`src/rtl/ysyx_22041207_rd_arbiter.sv`:
```
// N-master read-channel arbiter in front of the single read port of the AXI master bridge.
// Latency: 1 cycle from a request seen in IDLE to s_r_valid_o; minimum 3-cycle transaction; one IDLE cycle between transactions.
// Backpressure: handshakes pass combinationally between granted master and bridge; losers hold valid until a later IDLE.
//
// Ports:
//   clk, rst                    clock, asynchronous active-high reset
//   m_r_valid_i/m_r_ready_o     per-master address request / accept
//   m_r_addr_i, m_r_size_i      per-master flattened address and size (master 0 at the low end)
//   m_data_read_o               read data broadcast to all masters
//   m_r_data_valid_o            per-master read data valid (granted master only)
//   m_r_data_ready_i            per-master read data accept
//   s_r_*                       request / data channel toward the bridge
//   grant_o, busy_o             one-hot owner (zero in IDLE), non-IDLE indicator
module ysyx_22041207_rd_arbiter #(
   parameter int NUM_M         = 2,
   parameter int RW_ADDR_WIDTH = 64,
   parameter int RW_DATA_WIDTH = 64,
   parameter int RR_MODE       = 0
) (
   input  logic                       clk,
   input  logic                       rst,
   input  logic [NUM_M-1:0]           m_r_valid_i,
   output logic [NUM_M-1:0]           m_r_ready_o,
   input  logic [NUM_M*RW_ADDR_WIDTH-1:0] m_r_addr_i,
   input  logic [NUM_M*8-1:0]         m_r_size_i,
   output logic [RW_DATA_WIDTH-1:0]   m_data_read_o,
   output logic [NUM_M-1:0]           m_r_data_valid_o,
   input  logic [NUM_M-1:0]           m_r_data_ready_i,
   output logic                       s_r_valid_o,
   input  logic                       s_r_ready_i,
   output logic [RW_ADDR_WIDTH-1:0]   s_r_addr_o,
   output logic [7:0]                 s_r_size_o,
   input  logic [RW_DATA_WIDTH-1:0]   s_data_read_i,
   input  logic                       s_r_data_valid_i,
   output logic                       s_r_data_ready_o,
   output logic [NUM_M-1:0]           grant_o,
   output logic                       busy_o
);

   localparam int PTR_W = (NUM_M > 1) ? $clog2(NUM_M) : 1;

   typedef enum logic [1:0] {
      S_IDLE = 2'd0,
      S_ADDR = 2'd1,
      S_DATA = 2'd2
   } state_t;

   state_t                   state_q;
   logic [NUM_M-1:0]         grant_q;
   logic [PTR_W-1:0]         gidx_q;
   logic [PTR_W-1:0]         rr_ptr_q;
   logic [RW_ADDR_WIDTH-1:0] addr_q;
   logic [7:0]               size_q;

   logic [PTR_W-1:0]         win_idx_d;
   logic                     win_vld_d;
   logic [PTR_W-1:0]         rr_ptr_d;
   logic                     data_done;
   int                       cand;

   // Scan from the highest offset down so the last hit is the first set
   // index at or after the start point (rr_ptr in RR mode, 0 otherwise).
   always_comb begin
      win_idx_d = '0;
      win_vld_d = 1'b0;
      cand      = 0;
      for (int k = NUM_M - 1; k >= 0; k--) begin
         if (RR_MODE != 0) begin
            cand = (int'(rr_ptr_q) + k) % NUM_M;
         end else begin
            cand = k;
         end
         if (m_r_valid_i[cand]) begin
            win_idx_d = PTR_W'(cand);
            win_vld_d = 1'b1;
         end
      end
   end

   assign rr_ptr_d  = (gidx_q == PTR_W'(NUM_M - 1)) ? '0 : gidx_q + PTR_W'(1);
   assign data_done = (state_q == S_DATA) && s_r_data_valid_i && m_r_data_ready_i[gidx_q];

   always_ff @(posedge clk or posedge rst) begin
      if (rst) begin
         state_q  <= S_IDLE;
         grant_q  <= '0;
         gidx_q   <= '0;
         rr_ptr_q <= '0;
         addr_q   <= '0;
         size_q   <= '0;
      end else begin
         case (state_q)
            S_IDLE: begin
               if (win_vld_d) begin
                  state_q <= S_ADDR;
                  grant_q <= NUM_M'(1) << win_idx_d;
                  gidx_q  <= win_idx_d;
                  addr_q  <= m_r_addr_i[win_idx_d*RW_ADDR_WIDTH +: RW_ADDR_WIDTH];
                  size_q  <= m_r_size_i[win_idx_d*8 +: 8];
               end
            end
            S_ADDR: begin
               if (s_r_ready_i) begin
                  state_q <= S_DATA;
               end
            end
            S_DATA: begin
               if (data_done) begin
                  state_q <= S_IDLE;
                  grant_q <= '0;
                  if (RR_MODE != 0) begin
                     rr_ptr_q <= rr_ptr_d;
                  end
               end
            end
            default: begin
               state_q <= S_IDLE;
               grant_q <= '0;
            end
         endcase
      end
   end

   // The bridge sees only the captured copy, so the master may change or
   // drop its request while the address phase is stalled.
   assign s_r_valid_o      = (state_q == S_ADDR);
   assign s_r_addr_o       = (state_q == S_ADDR) ? addr_q : '0;
   assign s_r_size_o       = (state_q == S_ADDR) ? size_q : '0;
   assign m_r_ready_o      = ((state_q == S_ADDR) && s_r_ready_i) ? grant_q : '0;
   assign m_r_data_valid_o = ((state_q == S_DATA) && s_r_data_valid_i) ? grant_q : '0;
   assign s_r_data_ready_o = (state_q == S_DATA) && m_r_data_ready_i[gidx_q];
   assign m_data_read_o    = s_data_read_i;
   assign grant_o          = grant_q;
   assign busy_o           = (state_q != S_IDLE);

endmodule

```
`config.mk`:
```
export PLATFORM = ihp-sg13g2
export DESIGN_NAME = ysyx_22041207_rd_arbiter
export DESIGN_NICKNAME = d
export VERILOG_FILES = /design/src/rtl/ysyx_22041207_rd_arbiter.sv
export SDC_FILE = /design/constraint.sdc
export NUM_CORES = 1
export LEC_CHECK = 0
export BUFFER_PORTS_ARGS = -buffer_cell sg13g2_buf_2
export CAP_MARGIN = 20
export CELL_PAD_IN_SITES_DETAIL_PLACEMENT = 0
export CELL_PAD_IN_SITES_GLOBAL_PLACEMENT = 1
export CORE_ASPECT_RATIO = 1.75
export CORE_UTILIZATION = 36
export CTS_CLUSTER_DIAMETER = 40
export DETAILED_ROUTE_END_ITERATION = 12
export GPL_TIMING_DRIVEN = 0
export HOLD_SLACK_MARGIN = 0.03
export MAX_ROUTING_LAYER = Metal4
export PLACE_DENSITY_LB_ADDON = 0.1
export SLEW_MARGIN = 40
export SYNTH_ARGS = -nofsm -noshare
export SYNTH_HDL_FRONTEND = slang
export SYNTH_SLANG_ARGS = --single-unit
```
`constraint.sdc`:
```
create_clock -name clk -period 6 [get_ports clk]
set_clock_uncertainty 0.1 [all_clocks]
set_input_delay 1.2 -clock clk [delete_from_list [all_inputs] [get_ports clk]]
set_output_delay 1.2 -clock clk [all_outputs]
set_load 0.02 [all_outputs]
```
; Word-level counts from Yosys, hierarchy flattened
; Cells that the tools add are included.
[totals]
elab_cells = 39
reg_bits = 77
inputBits = 216
[classes]
muxes = 15
magnitude_cmp = 1
n_bitwise = 1
reduce_logical = 9
shift = 3
n_eq_ne = 5
[ops]
columns = operator, count
row1 = 128-bit by 8-bit variable part select with 64-bit output, 1
row2 = 64-bit two-way mux, 1
row3 = 16-bit by 5-bit variable part select with 8-bit output, 1
row4 = 2-bit two-way mux, 6
row5 = 2-bit case mux with 3 select lines, 2
row6 = 8-bit two-way mux, 1
row7 = 3-bit AND reduction, 2
row8 = 1-bit two-way mux, 5
row9 = 1-bit logical AND, 4
row10 = 2-bit inequality test (second input constant), 2
row11 = 2-bit by 1-bit == test with 1-bit output (second input constant), 1
row12 = 2-bit == test (second input constant), 1
row13 = 2-bit logical NOT, 1
row14 = 1-bit by 2-bit less-than comparator with 1-bit output (second input constant), 1
row15 = 2-bit by 1-bit inequality test with 1-bit output (second input constant), 1
row16 = 2-bit AND reduction, 1
row17 = 2-bit nonzero test, 1
row18 = 1-bit by 1-bit left shift with 2-bit output (first input constant), 1
row19 = 1-bit inverter, 1

; Longest topological paths before layout
[logic_depth]
ltp_word = 5
depth_mapped = 6
mapped_depth_nobuf = 3

; Worst setup path after synthesis
; No wires, ideal clock.
[synth_timing]
path_type = input port to output port
startpoint = in m_r_data_ready_i[0]
endpoint = out s_r_data_ready_o
slack_ns = 3.250
t_required_ns = 4.700
arrival_ns = 1.450
stages = 2
cell_sequence = mux2_1 > and2_1
[synth_via]
elab_chain_cells = 3
[synth_rtl]
columns = element, line
row1 = from (decl), 28  ; input logic [NUM_M-1:0] m_r_data_ready_i,
row2 = 1-bit two-way mux (implied by the code) (2 in a row), 131  ; assign s_r_data_ready_o = (state_q == S_DATA) && m_r_data_ready_i[gidx_q];
row3 = 1-bit logical AND, 131
row4 = to (decl), 35  ; output logic s_r_data_ready_o,
; No other way between the ends. The select of a mux whose other input is x is not followed.

; Final worst setup path
[layout_timing]
startpoint = in m_r_data_ready_i[1]
endpoint = out s_r_data_ready_o
; The elaborated chain is that of the path after synthesis.

==> impl_results.md <==
* Height of the die at 237.9 um
* Worst Reg-to-Reg Cells at 8
* Routability Congestion at 0.7650
* Avg WL per Cell at 32.17 um
* Area fraction in compound gates after synthesis at 0.01134
* Setup TNS at 0 ns
* Ant diodes at 0
* Synthesized area at 8471 sq um
* First-pass GRT wire length at 34,440 um
* Pins Over Slew Limit at 0
* Detailed Routing Iterations Pass 1 at 4
* Well tap count at 0
* Seq/Total Area, Yosys at 0.4453
* Peak supply drop at 2435 uV
* Hold Crit Class: flop to flop
* CTS hold repair buffers at 0
* CTS max path bufs at 2
* CTS tree: built
* Number of CTS-inserted buffers at 17
* Row cnt at 53
* Worst path bufs/invs at 2
* Xor-xnor portion of the synthesized cell area at 0
* Synth Register Bits at 77
* Drt total wl at 24,710 um
* CP max stage cell: mux2_1
* Root Driver: buf_8
* Post-cts gate resize count at 0
* Via Count at 3,863
* Detail Route Antenna Nets at 0
* Most frequent CP cell: buf_2
* Slew headroom at 0.7562
* Syn nets at 631
* Ys flop type: dfrbpq_1
* IO Pins at 361
* Violated checks: max-fanout violations
* Leakage at 793.6 nW
* Vias in the first global route at 4,397
* DP HPWL at 21,470 um
* Main combinational cell family by area after synthesis: multiplexers
* Flop2flop setup slack at 4.00 ns
* Origin of the critical flop-to-flop path: state_q[0]
* Final instance area at 12,190 sq um
* Worst setup path startpoint: m_r_data_ready_i[1]
* Setup-violating endpoint count in the final report at 0
* Die W at 151.0 um
* Crit path launch type: input pin
* Power per standard cell area at 234.6 nW/um^2
* Fmax at 342.7 MHz
* Final critical-path share of the clock period at 0.4863
* Slew @ Worst Pin at 0.6112 ns
* GRT Total Usage at 0.1201
* R2R Path End: addr_q[24]
* RSZ-0062 raised after global routing: false
* Vias per cell at 5.030
* Post-synthesis mux area share at 0.3112
* Top delay family on crit path: buffers and inverters
* Pin count of the biggest net entering global routing at 17
* Starting DRC count in detailed routing at 124
* Worst-path clk slew at 0.03 ns
* Syn avg cell area at 20.41 sq um
* Layout cell share with drive strength beyond 1 at 0.4479
* Critical Path, Cell by Cell: buf_2, mux2_1, and2_1, buf_2
* CP Data Required Time at 4.70 ns
* FILL cells at 1,309
* Simple-gate share of the synthesized area at 0.09981
* # H-tree levels at 4
* Maximum fanout along the worst path at 4
* Netlist cell types at 21
* Postcts setup bufs at 0
* Placed cell areas at 11,420 sq um
* Synthesized instance count at 415
* # nets final at 983
* Die area at 35,920 sq um
* Yosys warns at 1
* Worst Setup EP: s_r_data_ready_o
* Worst endpoint data arrival time at 1.62 ns
* Clock Latency Late Sink at 0.29 ns
* Final Hold Violating Endpoints at 0
* Total grt overflow at 0
* CP max stage delay at 0.16 ns
* Status: finished, violations left
* Initial antenna violation count at 0
* WHS at 0.2031 ns
* Initial Util at 0.3655
* WP depth at 4
* Clk sinks at 77
* Post-layout min period at 2.918 ns
* Max-fanout violation count at 1
* Synthesis-to-finish area growth at 43.91%
* # DRC at 0
* Number of max-cap violations at 0
* Core ar. at 23,180 sq um
* Setup Crit Path Kind: input pin to output pin
* Buffers added on ports at 296
* CP endpoint kind: output pin
-- per-stage QoR --
| stage | instances | util | power (W) | setup slack (ns) |
|---|---|---|---|---|
| final | 768 | 0.5260 | 0.002860 | 3.082 |
| after global routing | 768 | 0.5260 | 0.003003 | 2.921 |
| after CTS | 767 | 0.5257 | 0.002893 | 3.031 |
| after detailed placement | 747 | 0.4927 | 0.002319 | 3.080 |
| after global placement | 711 | 0.4814 | 0.002258 | 2.571 |
| after floorplan | 415 | - | 0.001907 | 3.154 |
-- how the worst min path moves through the flow --
stage,from,endpoint,cells past startpoint
after CTS,gidx_q,gidx_q,2
after floorplan,gidx_q,gidx_q,2
after global routing,addr_q[27],addr_q[27],1
after detailed placement,gidx_q,gidx_q,2
after global placement,gidx_q,gidx_q,2
final,gidx_q,gidx_q,2
-- registers in the layout, indices dropped and copies added, names as in the netlist --
name / count
size_q: 8
gidx_q: 1
state_q: 2
grant_o: 2
addr_q: 64
-- cells in the mapped netlist, types with 3 or more instances --
cell type	n	area share
and2_1	76	0.081
nand2b_1	4	0.0043
a21o_1	3	0.0045
buf_16	10	0.054
buf_2	7	0.0075
mux2_2	3	0.0071
dfrbpq_1	77	0.45
inv_1	3	0.0019
buf_4	8	0.014
buf_1	65	0.056
mux2_1	142	0.30
-- cell type report --
cell class / count / area, sq um / area share
clock inverter: 3 / 16.33 / 0.001339
clock buffer: 17 / 749.3 / 0.06147
inverter: 3 / 16.33 / 0.001339
buffer: 90 / 1105 / 0.09064
timing repair buffer: 333 / 2954 / 0.2423
multi-input combinational: 245 / 3578 / 0.2935
sequential: 77 / 3772 / 0.3094
-- worst min-delay path, stage by stage, from the launching register on --
cell and delay, ns:
dfrbpq_1 0.18, a21oi_1 0.05, a21oi_1 0.04
-- routing by layer --
| metal | global-route usage | vias to the layer above | routed length (um) |
|---|---|---|---|
| Metal5 | - | - | 0 |
| Metal1 | - | 2112 | - |
| Metal4 | 0 | 0 | 19 |
| Metal2 | 0.2020 | 1744 | 12190 |
| Metal3 | 0.1518 | 7 | 12500 |
-- power breakdown --
group | internal, W | switching, W | total [W]
registers | 0.00105 | 0.0000834 | 0.00114
logic | 0.000649 | 0.000506 | 0.00115
clock network | 0.000400 | 0.000167 | 0.000567
total | 0.00210 | 0.000756 | 0.00286
-- logic make-up (layout without fill, tap and decap cells) --
family / after synthesis / after routing
flops: 77 / 77
compound gates: 9 / 9
mux: 145 / 145
buf+inv: 93 / 446
simple gates: 91 / 91
-- layout by cell type, fill, tap and decap left out, types with 2 or more instances in the layout --
cell      synthesis  final
buf_1            65    102
nor2b_2           2      2
a21oi_1           2      2
nand2b_1          4      4
and3_1            2      2
inv_1             3      6
a21o_1            3      3
buf_2             7    303
mux2_2            3      3
and2_1           76     76
dfrbpq_1         77     77
a22oi_1           2      2
o21ai_1           2      2
nand3b_1          2      2
buf_16           10     26
nor2b_1           2      2
mux2_1          142    142
buf_4             8      8
(Power assumes the default switching activity.)
